### src/rtl/seq_mult_4x4.sv
// 4x4 unsigned shift-and-add multiplier: one add/shift step per clock, four steps per product.
// Define SEQ_MULT_BUSY_ERR_EN to add the registered err output flagging starts that arrive while busy.

module ripple_add4 (
    input  logic [3:0] x_i,
    input  logic [3:0] y_i,
    input  logic       cin_i,
    output logic [3:0] s_o,
    output logic       co_o
);
    always_comb begin : ripple
        logic c;
        c = cin_i;
        for (int i = 0; i < 4; i++) begin
            s_o[i] = x_i[i] ^ y_i[i] ^ c;
            c      = (x_i[i] & y_i[i]) | (c & (x_i[i] ^ y_i[i]));
        end
        co_o = c;
    end
endmodule

module seq_mult_4x4 (
    input  logic       clk,
    input  logic       rst_n,
    input  logic       start,
    input  logic [3:0] a,
    input  logic [3:0] b,
    output logic [7:0] p,
    output logic       busy,
`ifdef SEQ_MULT_BUSY_ERR_EN
    output logic       err,
`endif
    output logic       done
);
    typedef enum logic [1:0] {IDLE, CALC, DONE} state_t;

    state_t     state_q;
    logic [3:0] m_q;
    logic [3:0] a_q;
    logic [3:0] q_q;
    logic [1:0] cnt_q;
    logic [7:0] p_q;
    logic       busy_q;
    logic       done_q;

    logic [3:0] sum;
    logic       co;
    logic [7:0] aq_d;

    ripple_add4 u_add (
        .x_i  (a_q),
        .y_i  (m_q),
        .cin_i(1'b0),
        .s_o  (sum),
        .co_o (co)
    );

    // One step: optionally add M into A, then shift the 9-bit {carry, A, Q} right by one.
    always_comb begin
        aq_d = q_q[0] ? {co, sum, q_q[3:1]} : {1'b0, a_q, q_q[3:1]};
    end

    always_ff @(posedge clk) begin
        if (!rst_n) begin
            state_q <= IDLE;
            m_q     <= 4'd0;
            a_q     <= 4'd0;
            q_q     <= 4'd0;
            cnt_q   <= 2'd0;
            p_q     <= 8'd0;
            busy_q  <= 1'b0;
            done_q  <= 1'b0;
        end else begin
            case (state_q)
                IDLE: begin
                    done_q <= 1'b0;
                    if (start) begin
                        m_q     <= a;
                        q_q     <= b;
                        a_q     <= 4'd0;
                        cnt_q   <= 2'd0;
                        busy_q  <= 1'b1;
                        state_q <= CALC;
                    end
                end
                CALC: begin
                    {a_q, q_q} <= aq_d;
                    cnt_q      <= cnt_q + 2'd1;
                    if (cnt_q == 2'd3) begin
                        p_q     <= aq_d;
                        done_q  <= 1'b1;
                        busy_q  <= 1'b0;
                        state_q <= DONE;
                    end
                end
                DONE: begin
                    done_q  <= 1'b0;
                    state_q <= IDLE;
                end
                default: begin
                    busy_q  <= 1'b0;
                    done_q  <= 1'b0;
                    state_q <= IDLE;
                end
            endcase
        end
    end

`ifdef SEQ_MULT_BUSY_ERR_EN
    logic err_q;

    always_ff @(posedge clk) begin
        if (!rst_n) begin
            err_q <= 1'b0;
        end else begin
            err_q <= start && (state_q == CALC || state_q == DONE);
        end
    end

    assign err = err_q;
`endif

    assign p    = p_q;
    assign busy = busy_q;
    assign done = done_q;
endmodule
### config.mk
export PLATFORM = ihp-sg13g2
export DESIGN_NAME = seq_mult_4x4
export DESIGN_NICKNAME = d
export VERILOG_FILES = /design/src/rtl/seq_mult_4x4.sv
export SDC_FILE = /design/constraint.sdc
export NUM_CORES = 1
export LEC_CHECK = 0
export ABC_AREA = 1
export BUFFER_PORTS_ARGS = -buffer_cell sg13g2_buf_2
export CAP_MARGIN = 0
export CORE_UTILIZATION = 58
export CTS_BUF_LIST = sg13g2_buf_8
export CTS_CLUSTER_SIZE = 8
export DETAILED_ROUTE_END_ITERATION = 8
export PLACE_DENSITY_LB_ADDON = 0.05
export SLEW_MARGIN = 5
export SYNTH_ARGS = -nofsm -noshare
export SYNTH_HDL_FRONTEND = slang
export SYNTH_HIERARCHICAL = 1
export SYNTH_SLANG_ARGS = --single-unit
### constraint.sdc
create_clock -name clk -period 1.25 [get_ports clk]
set_clock_uncertainty 0.05 [all_clocks]
set_input_delay 0.25 -clock clk [delete_from_list [all_inputs] [get_ports clk]]
set_output_delay 0.25 -clock clk [all_outputs]
set_load 0.01 [all_outputs]
# == After elaboration in Yosys (flattened, before gate mapping) ==
# Cells that the tools add are included.
# classes
n_eq_ne,5
n_reduce_logical,8
n_bitwise,18
muxes,13
add_sub_neg,1
# ops
cell,n
$pmux 4 s2,2
$reduce_and 2->1,5
$mux 4,2
$mux 8,1
$pmux 2 s2,2
$and 1x1->1,7
$xor 1x1->1,7
$mux 2,3
$eq 2x2->1 const B,2
$ne 2x2->1 const B,2
$or 1x1->1,3
$pmux 1 s3,1
$reduce_and 3->1,1
$add 2x1->2 const B,1
$eq 2x1->1 const B,1
$logic_not 2->1,1
$mux 1,2
$reduce_bool 2->1,1
$not 1->1,1
# totals
reg_bits,26
out_inout_bits,10

# == Logic depth before layout (Yosys ltp) ==
# Gate-level depths: netlist (run 1).
# logic_depth
depth_word,9
mapped_depth,10

# == Modules after synthesis ==
# The synthesis (run 1) kept the hierarchy.
# modules_own_cells
module,cells_each,n_inst,area_each_um2
seq_mult_4x4,132,1,2126.5
ripple_add4,24,1,239.5

# == Worst setup path before layout (run 1) ==
# No wires, ideal clock.
# synth_path
path_kind,reg2reg
startpoint,register a_q[1]
endpoint,"register p_q[6], in the netlist p[6]"
t_arrival_ns,0.789
n_path_buf,0
setup_slack_ns,0.286
path_stages_with_launch,9
cell_sequence,dfrbpq_1 > xor2_1 > nand2_1 > nand2_2 > nand2_2 > nand3_1 > nand2_1 > o21ai_1 > o21ai_1
# synth_via
elab_chain_cells,7
# synth_lines
item,line,rtl
"start, declared",39,logic [3:0] a_q;
"start signal, assigned",87,"{a_q, q_q} <= aq_d;"
$xor 1x1->1,16,c = (x_i[i] & y_i[i]) | (c & (x_i[i] ^ y_i[i]));
$and 1x1->1,16,
$or 1x1->1 (*),16,
$and 1x1->1 (*),16,
$or 1x1->1 (*),16,
$xor 1x1->1 (*),15,s_o[i] = x_i[i] ^ y_i[i] ^ c;
net sum[3],46,logic [3:0] sum;
$mux 8 (*),60,"aq_d = q_q[0] ? {co, sum, q_q[3:1]} : {1'b0, a_q, q_q[3:1]};"
"end signal, assigned",90,p_q <= aq_d;
"end, declared",42,logic [7:0] p_q;
# Mark *: on every way through the listed nets, which the timed path passes. The rest lies on a longest branch.
# A chain may end at the register's enable or synchronous reset.

# == Worst setup path in the final report (run 1) ==
# Same ends and word-level chain as after synthesis.

==> reports/results.ini, run 1 <==
[drt]
metal4_wirelength_um=254
metal3_wirelength_um=1506
detail_route.wirelength_um=3634
metal2Wirelength_um=1873
antenna_violating_nets_post_route=0
dr.first_iter.drc_count=56
drt-pass1-iter-count=4
vias_per_cell=5.033
via_count=1052
mean_routed_wirelength_per_cell_um=17.39
drc=0

[yosys]
yosysMostFrequentCell=nand2_1
synth-simple-area-share_pct=19.79
synth.mux.area_fraction_pct=0
post-synth-top-area-cell=dfrbpq_1
synthTopCellsByCount=nand2_1, dfrbpq_1, o21ai_1
synth.area.top_cells=dfrbpq_1, nand2_1, o21ai_1, a21oi_1, inv_1
post-synth-top-area-fraction_pct=53.83
synth-seq-cells=26
main_combinational_cell_family_by_area_after_synthesis=simple AND/OR/NAND/NOR gates
synth_xor_xnor_area_share_pct=3.681
synth.yosys.seq_area_share_pct=53.83
synth_area_per_cell_sq_um=15.17
yosys_warnings=4
netlist-cell-type-count=19
mappedNetlistArea_sq_um=2366
synth_cells=156
ys.flop_type=dfrbpq_1
synth_compound_gate_area_share_pct=15.34

[timing]
setup_repair_after_global_routing_missed_its_margin=false
tightest_slew_ns=0.3211
final_period_util_pct=87.26
fmax_mhz=916.8
finalHoldViolCount=0
drv_slew=0
max_fanout_violation_count=0
final.hold.worst_slack_ns=0.2346
finalCriticalPeriod_ns=1.091
setup_total_negative_slack_ns=0
final-setup-viol-count=0
timing.max_slew.rel_slack_pct=87.20

[power]
leakage_uw=0.07217
total_power_divided_by_cell_area_nw_per_um2=637.9
ir_worst_vdd_v=0.01208
total_power_uw=1826

[setup_path]
critPathMaxStageDelay_ns=0.21
worst-path-stages=8
reg2regPathDepth=8
slowest_stage=dfrbpq_1
path_class=reg2reg
cpLargestDelayFamily=simple AND/OR/NAND/NOR gates
worst_ep_arrival_time_ns=1.06
worst_ep_required_time_ns=1.22
cp_cell_sequence=xor2_1 -> nand2_1 -> nand2_2 -> nand2_2 -> nand3_1 -> nand2_1 -> o21ai_1 -> o21ai_1
timing.critical_path.from_type=flip-flop
critical_path.endpoint_type=flip-flop
path_buf_inv=0
crit_path_max_fanout=4
setup.worst_path.start=a_q[1]
reg2reg_from=a_q[1]

[min_path]
min-delay-start=p[6]
hp-class=reg2reg
hold-path-cell-count=2

[global_routing]
vias_in_the_first_global_route=1066
grt_first_pass_wirelength_um=6120
grt_antenna_before_repair=0
grt_overflow_total=0
gr-usage-all-layers_pct=5.955
grt_max_degree=9

[cts]
clock-root-buffer=buf_8
clk_path_buf_depth=2
cts.htree.levels=2
cts.repair_timing.setup_buffer_count=0
clk_latency_ns=0.14
cts.clk_slew.worst_paths_ns=0.03
cts_made_buffers=5
clkSinkCount=26
cts_repair_resize_count=0
hold_buffers=0
cts_tree=done

[floorplanning]
die_area_sq_um=9775
floorplan.rows=16
start_util_pct=61.74
floorplan.core_area_sq_um=3832
tap_cells=0
die-height_um=98.87
top_level_ports=21
die_w_um=98.87

[cells_and_area]
fill_cells=199
area.sequential_sq_um=1274
fin_cells=209
proportion_of_layout_cells_with_a_drive_suffix_above_1_pct=17.70
nets=220
antenna_cells=0
multi_input_gate_area_in_the_final_layout_sq_um=918.1
area_growth_pct=21.01

[placed_design]
place_hpwl_um=2968
dp_cells=202
port-buffer-count=20
routabilityCongestion=0.4671

[flow_run]
max_cap_violations=0

[run_status]
status=finished, final reports clean

[path summary, 6_finish.rpt]
kind	end	slack, ns
setup / recovery	p[6]	0.16
hold / removal	p[6]	0.23
hold reg to reg	p[6]	0.23
setup reg to reg	p[6]	0.16
[cell usage in the layout (no fill, tap or decap)]
master / synthesis / layout
buf_2: 1 / 20
o21ai_1: 25 / 25
a21oi_1: 15 / 15
inv_4: 3 / 3
nor2_1: 4 / 4
nor2_2: 3 / 3
buf_1: 2 / 4
xnor2_1: 1 / 1
buf_8: 0 / 5
dfrbpq_1: 26 / 26
nand2_2: 6 / 6
nor2b_1: 3 / 3
nand3_1: 6 / 6
inv_1: 19 / 21
tielo: 1 / 1
tiehi: 1 / 26
nand2_1: 32 / 32
xor2_1: 5 / 5
nand2b_1: 2 / 2
nor3_1: 1 / 1
[cells by family after synthesis]
group,count (synthesis)
buf+inv,25
simple gates,57
xor+xnor,6
other cells,2
compound gates,40
flops,26
[state kept, by name, summed over array words and instances (netlist names)]
signal,cells
p,8
a_q,4
m_q,4
q_q,4
cnt_q,2
state_q,2
busy,1
done,1
[report_power, final]
part | internal, uW | switching, uW
clock | 300 | 185
sequential | 1180 | 19.8
combinational | 51.5 | 92.6
total | 1530 | 298
[metrics by stage]
stage | setup slack (ns) | util, % | area [sq um]
2_1_floorplan | 0.2864 | - | 2547
3_3_place_gp | 0.2164 | 71.35 | 2734
3_5_place_dp | 0.1816 | 71.35 | 2734
4_1_cts | 0.1737 | 74.72 | 2863
5_1_grt | 0.03284 | 74.72 | 2863
6_report | 0.1592 | 74.72 | 2863
[cell type report]
type	instances	area share (%)
multi-input cells	103	32.07
inverters	22	4.753
tie cells	27	6.844
flip-flops and latches	26	44.49
clock buffers	5	4.119
repair buffers	24	7.351
clock inverters	2	0.3802
[worst reg2reg max path, stage delays in order, from the launching register on]
cell      delay, ns
dfrbpq_1       0.21
xor2_1         0.16
nand2_1        0.09
nand2_2        0.05
nand2_2        0.06
nand3_1        0.05
nand2_1        0.06
o21ai_1        0.15
o21ai_1        0.09
[per-layer routing]
metal / GRT usage, % / share of wire (%)
Metal2: 15.40 / 52
Metal5: 0 / 0
Metal4: 0.1540 / 7.0
Metal3: 9.084 / 41
Power figures use the tool's default switching activity.
==> inputs of run 2 (changes only) <==
CORE_UTILIZATION = 57   (was 58)
SYNTH_HIERARCHICAL = default   (was 1)
==> run 2 against run 1 <==
  * Wire length rose by 3.1%
  * First-iteration DRC count grew 11%
  * Maximum frequency down 2.8%
  * Utilization shrank 1.6 points
  * Total power decreased by 1.8%
  * Register-to-register slack worse by 0.03 ns
==> reports/results.ini, run 2 <==
[global_routing]
grt_overflow_total=0  ; unchanged
grt_first_pass_wirelength_um=6256  ; +2.2%
grt_max_degree=9  ; unchanged
gr-usage-all-layers_pct=5.904  ; -0.051 points
vias_in_the_first_global_route=1077  ; +1.0%
grt_antenna_before_repair=0  ; unchanged

[setup_path]
path_class=reg2reg
crit_path_max_fanout=7  ; +3
path_buf_inv=3  ; +3
critical_path.endpoint_type=flip-flop
critPathMaxStageDelay_ns=0.23  ; +0.02 ns
worst_ep_arrival_time_ns=1.08  ; +0.02 ns
cpLargestDelayFamily=buffers and inverters
timing.critical_path.from_type=flip-flop
slowest_stage=dfrbpq_1
worst_ep_required_time_ns=1.21  ; about the same
cp_cell_sequence=inv_4 -> nor2_2 -> inv_4 -> nor2_2 -> buf_1 -> o21ai_1 -> a21oi_1

[drt]
via_count=1068  ; +1.5%
vias_per_cell=5.421  ; +7.7%
dr.first_iter.drc_count=62  ; +11%
mean_routed_wirelength_per_cell_um=19.02  ; +9.4%
drc=0  ; unchanged
drt-pass1-iter-count=4  ; unchanged
antenna_violating_nets_post_route=0  ; unchanged
detail_route.wirelength_um=3747  ; +3.1%

[floorplanning]
tap_cells=0  ; unchanged
die_w_um=98.73  ; -0.14%
start_util_pct=60.42  ; -1.3 points
floorplan.core_area_sq_um=3832  ; unchanged
die_area_sq_um=9748  ; -0.28%
top_level_ports=21  ; unchanged
floorplan.rows=16  ; unchanged
die-height_um=98.73  ; -0.14%

[timing]
tightest_slew_ns=0.1749  ; -0.1461 ns
worst_slack_setup_final_ns=0.1284  ; -0.03086 ns
final_period_util_pct=89.73  ; +2.5 points
max_fanout_violation_count=0  ; unchanged
drv_slew=0  ; unchanged
final-setup-viol-count=0  ; unchanged
timing.max_slew.rel_slack_pct=93.02  ; +5.8 points
finalCriticalPeriod_ns=1.122  ; +0.03086 ns
setup_total_negative_slack_ns=0  ; unchanged
finalHoldViolCount=0  ; unchanged
setup_repair_after_global_routing_missed_its_margin=false
fmax_mhz=891.6  ; -2.8%

[yosys]
synth-seq-cells=26  ; unchanged
ys.flop_type=dfrbpq_1
yosys_warnings=1  ; -3
mappedNetlistArea_sq_um=2315  ; -2.1%
post-synth-top-area-fraction_pct=55.02  ; +1.2 points
synth_cells=143  ; -8.3%
synthTopCellsByCount=dfrbpq_1, o21ai_1, nand2_1
post-synth-top-area-cell=dfrbpq_1
netlist-cell-type-count=23  ; +4
synth.yosys.seq_area_share_pct=55.02  ; +1.2 points
synth_area_per_cell_sq_um=16.19  ; +6.7%
yosysMostFrequentCell=dfrbpq_1
synth.area.top_cells=dfrbpq_1, o21ai_1, a21oi_1, nand2_1, inv_1

[cts]
cts_tree=done
cts.htree.levels=2  ; unchanged
cts.repair_timing.setup_buffer_count=0  ; unchanged
cts.clk_slew.worst_paths_ns=0.03  ; about the same
clock-root-buffer=buf_8
clkSinkCount=26  ; unchanged
clk_latency_ns=0.14  ; about the same
cts_made_buffers=5  ; unchanged
hold_buffers=0  ; unchanged
cts_repair_resize_count=0  ; unchanged
clk_path_buf_depth=2  ; unchanged

[power]
ir_worst_vdd_v=0.005890  ; -51%
total_power_uw=1794  ; -1.8%
total_power_divided_by_cell_area_nw_per_um2=640.4  ; +0.40%
leakage_uw=0.07631  ; +5.7%

[cells_and_area]
proportion_of_layout_cells_with_a_drive_suffix_above_1_pct=18.78  ; +1.1 points
fin_cells=197  ; -5.7%
number_of_flip_flops_in_the_largest_register=8  ; unchanged
antenna_cells=0  ; unchanged
area_growth_pct=21.00  ; about the same
nets=208  ; -5.5%
final_cell_mix=dfrbpq_1, tiehi, buf_2, o21ai_1, nand2_1
fill_cells=191  ; -4.0%

[placed_design]
dp_cells=190  ; -5.9%
pre_cts_ws_ns=0.1706  ; -0.01104 ns
port-buffer-count=20  ; unchanged
place_hpwl_um=3025  ; +1.9%
routabilityCongestion=0.4707  ; +0.77%

[run_status]
status=finished, final reports clean

[min_path]
hp-class=in2reg

[flow_run]
max_cap_violations=0  ; unchanged

[run 2: changes by cell type after synthesis, sizes merged, moves of 2 or more]
cell	delta
a221oi	+2
nand3	+4
a21o	+2
o21ai	-4
nor2b	-2
xor2	-2
a21oi	+4
nand2	-17
[run 2: cells by family (layout without fill, tap and decap cells)]
logic type             after synthesis  in the layout  synth area share, %
XOR/XNOR                             5              5                3.135
buffers and inverters               24             53                7.680
AND/OR/NAND/NOR                     43             43                15.60
AO/OA/AOI/OAI                       44             44                18.26
flip-flops                          26             26                55.02
other                                1             26               0.3135
[run 2: area by class of cell]
cell class	instances	area, sq um	share of cell area [%]
tie	26	188.7	6.736
clock buffer	5	117.9	4.210
multi-input combinational	92	856.4	30.57
clock inverter	2	10.89	0.3886
sequential	26	1274	45.47
inverter	21	132.5	4.728
timing repair buffer	25	221.4	7.902
[run 2: worst reg2reg max path, stage by stage, from the launching register on]
cell      delay, ns
dfrbpq_1       0.23
inv_4          0.05
nor2_2         0.12
inv_4          0.05
nor2_2         0.15
buf_1          0.17
o21ai_1        0.09
a21oi_1        0.09
[run 2: per-layer routing]
layer	vias to the layer above	track usage, %	wire, um
Metal5	-	0	0
Metal3	24	9.087	1649
Metal4	0	0	88
Metal2	469	15.30	2008
Metal1	575	-	-
[run 2: per-stage QoR]
stage / hold WS [ns] / utilization [%] / cell area, sq um
after floorplan: 0.2274 / - / 2497
after global placement: 0.2269 / 69.74 / 2673
after detailed placement: 0.2307 / 69.74 / 2673
after CTS: 0.2163 / 73.11 / 2801
after global routing: 0.2200 / 73.11 / 2801
final: 0.2215 / 73.11 / 2801
[run 2: worst paths after layout]
check | startpoint | endpoint | slack [ns] | depth (start not counted)
setup / recovery | state_q[0] | p[3] | 0.13 | 7
hold / removal | a[1] | m_q[1] | 0.22 | 3
hold reg to reg | done | done | 0.24 | 2
setup reg to reg | state_q[0] | p[3] | 0.13 | 7
[run 2: power breakdown]
group / switching, uW / internal (uW)
registers: 18.3 / 1170
clock network: 188 / 300
logic: 75.2 / 44.6
==> inputs of run 3 (changes only) <==
--- a/config.mk
+++ b/config.mk
@@ -9,5 +9,5 @@
 export BUFFER_PORTS_ARGS = -buffer_cell sg13g2_buf_2
 export CAP_MARGIN = 0
-export CORE_UTILIZATION = 57
+export CORE_UTILIZATION = 52
 export CTS_BUF_LIST = sg13g2_buf_8
 export CTS_CLUSTER_SIZE = 8
@@ -18,2 +18,3 @@
 export SYNTH_HDL_FRONTEND = slang
 export SYNTH_SLANG_ARGS = --single-unit
+export TNS_END_PERCENT = 30
==> constraint.sdc (replaced) <==
create_clock -name clk -period 1.25 [get_ports clk]
set_clock_uncertainty 0.05 [all_clocks]
set_input_delay 0.1875 -clock clk [delete_from_list [all_inputs] [get_ports clk]]
set_output_delay 0.1875 -clock clk [all_outputs]
set_load 0.01 [all_outputs]
==> run 3 against run 2 <==
  * Register-to-register slack gained 0.06 ns
  * Utilization fell by 7.0 points
  * Combinational power about the same
  * Sequential power barely moved
  * Maximum frequency grew 5.9%
  * Setup slack improved by 0.062 ns
  * Die area up 6.2%
  * Largest power group unchanged
  * Clock power grew 3%
==> reports/results.ini, run 3 (same netlist as run 2, synthesis figures left out) <==
[cells_and_area]
number_of_flip_flops_in_the_largest_register=8  ; unchanged
nets=210  ; +0.96%
antenna_cells=0  ; unchanged
fill_cells=231  ; +21%
proportion_of_layout_cells_with_a_drive_suffix_above_1_pct=17.59  ; -1.2 points
fin_cells=199  ; +1.0%
area_growth_pct=21.47
final_cell_mix=dfrbpq_1, tiehi, o21ai_1, nand2_1, buf_2

[global_routing]
gr-usage-all-layers_pct=5.757  ; -0.15 points
grt_max_degree=9  ; unchanged
vias_in_the_first_global_route=1048  ; -2.7%
grt_overflow_total=0  ; unchanged
grt_antenna_before_repair=0  ; unchanged
grt_first_pass_wirelength_um=6386  ; +2.1%

[cts]
cts.repair_timing.setup_buffer_count=0  ; unchanged
cts.clk_slew.worst_paths_ns=0.03  ; about the same
cts.htree.levels=2  ; unchanged
clk_path_buf_depth=2  ; unchanged
hold_buffers=0  ; unchanged
cts_tree=done
cts_repair_resize_count=0  ; unchanged
clk_latency_ns=0.14  ; about the same
clkSinkCount=26  ; unchanged
cts_made_buffers=5  ; unchanged
clock-root-buffer=buf_8

[setup_path]
path_common_cell=buf_1
cp_cell_sequence=inv_4 -> nor2_2 -> buf_1 -> buf_1 -> o21ai_1 -> a21o_1 -> a21oi_1
worst-r2r-setup-slack_ns=0.19  ; +0.06 ns
path_buf_inv=3  ; unchanged
reg2reg_from=state_q[0]
worst_ep_required_time_ns=1.22  ; about the same
timing.critical_path.from_type=flip-flop
worst_ep_arrival_time_ns=1.02  ; -0.06 ns
critical_path.endpoint_type=flip-flop
setup.worst_path.start=state_q[0]
crit_path_max_fanout=7  ; unchanged
cpLargestDelayFamily=buffers and inverters
path_class=reg2reg
critPathMaxStageDelay_ns=0.22  ; about the same
reg2regPathDepth=7  ; unchanged
critical_path.reg2reg.endpoint=q_q[0]
endpoint=q_q[0]
worst-path-stages=7  ; unchanged
slowest_stage=dfrbpq_1

[run_status]
status=finished, final reports clean

[drt]
vias_per_cell=5.256  ; -3.0%
mean_routed_wirelength_per_cell_um=19.35  ; +1.7%
drc=0  ; unchanged
metal2Wirelength_um=2097  ; +4.4%
metal3_wirelength_um=1659  ; +0.61%
via_count=1046  ; -2.1%
dr.first_iter.drc_count=55  ; -11%
antenna_violating_nets_post_route=0  ; unchanged
detail_route.wirelength_um=3850  ; +2.7%
drt-pass1-iter-count=4  ; unchanged
metal4_wirelength_um=93  ; +5.7%

[min_path]
hp-class=in2reg

[floorplanning]
tap_cells=0  ; unchanged
top_level_ports=21  ; unchanged
floorplan.rows=17  ; +1
floorplan.core_area_sq_um=4257  ; +11%
die-height_um=101.7  ; +3.0%
die_w_um=101.7  ; +3.0%
die_area_sq_um=10350  ; +6.2%
start_util_pct=54.39  ; -6.0 points

[timing]
drv_slew=0  ; unchanged
finalHoldViolCount=0  ; unchanged
finalCriticalPeriod_ns=1.059  ; -0.06222 ns
final-setup-viol-count=0  ; unchanged
fmax_mhz=943.9  ; +5.9%
setup_repair_after_global_routing_missed_its_margin=false
setup_total_negative_slack_ns=0  ; unchanged
tightest_slew_ns=0.1713  ; -0.003642 ns
final_period_util_pct=84.75  ; -5.0 points
timing.max_slew.rel_slack_pct=93.17  ; +0.15 points
max_fanout_violation_count=0  ; unchanged

[placed_design]
dp_cells=192  ; +1.1%
routabilityCongestion=0.4609  ; -2.1%
port-buffer-count=20  ; unchanged
place_hpwl_um=3092  ; +2.2%

[power]
ir_worst_vdd_v=0.003340  ; -43%
leakage_uw=0.1013  ; +33%
total_power_divided_by_cell_area_nw_per_um2=644.4  ; +0.62%

[flow_run]
max_cap_violations=0  ; unchanged

==> run 3: how the worst min path moves through the flow <==
stage | from | to | slack, ns | cells after the start
after floorplan | q_q[1] | p[0] | 0.23 | 2
after global placement | p[2] | p[2] | 0.23 | 2
after detailed placement | done | done | 0.24 | 2
after CTS | a[0] | m_q[0] | 0.15 | 3
after global routing | a[2] | m_q[2] | 0.16 | 3
final | a[0] | m_q[0] | 0.16 | 3
==> run 3: layout make-up <==
type | count | area (sq um) | area share (%)
multi-input cells | 92 | 856.4 | 30.45
clock buffers | 5 | 117.9 | 4.194
clock inverters | 2 | 10.89 | 0.3871
inverters | 21 | 132.5 | 4.710
repair buffers | 27 | 232.2 | 8.258
flip-flops and latches | 26 | 1274 | 45.29
tie cells | 26 | 188.7 | 6.710
==> run 3: power by group <==
part / switching, uW / total, uW / internal (uW)
registers: 18.5 / 1190 / 1170
logic: 76.6 / 122 / 45.2
clock network: 204 / 504 / 300
==> run 3: stage by stage <==
step                      hold WS, ns  setup slack [ns]  instance area, sq um  utilization (%)  power (uW)
after floorplan                0.2274            0.3130                  2497                -        1276
after global placement         0.2294            0.2573                  2684            63.04        1313
after detailed placement       0.2380            0.2041                  2684            63.04        1317
after CTS                      0.1510            0.1944                  2812            66.07        1824
after global routing           0.1579           0.08576                  2812            66.07        1873
final                          0.1602            0.1906                  2812            66.07        1812
==> run 3: worst min-delay path, stage by stage <==
cell and delay, ns:
buf_2 0.06, inv_1 0.03, a21oi_1 0.05
==> run 3: per-layer routing <==
layer	vias to the layer above	part of all wire, %	track usage (%)
Metal3	18	43	8.672
Metal4	0	2.4	0
Metal5	-	0	0
Metal2	451	54	15.27
Metal1	577	-	-
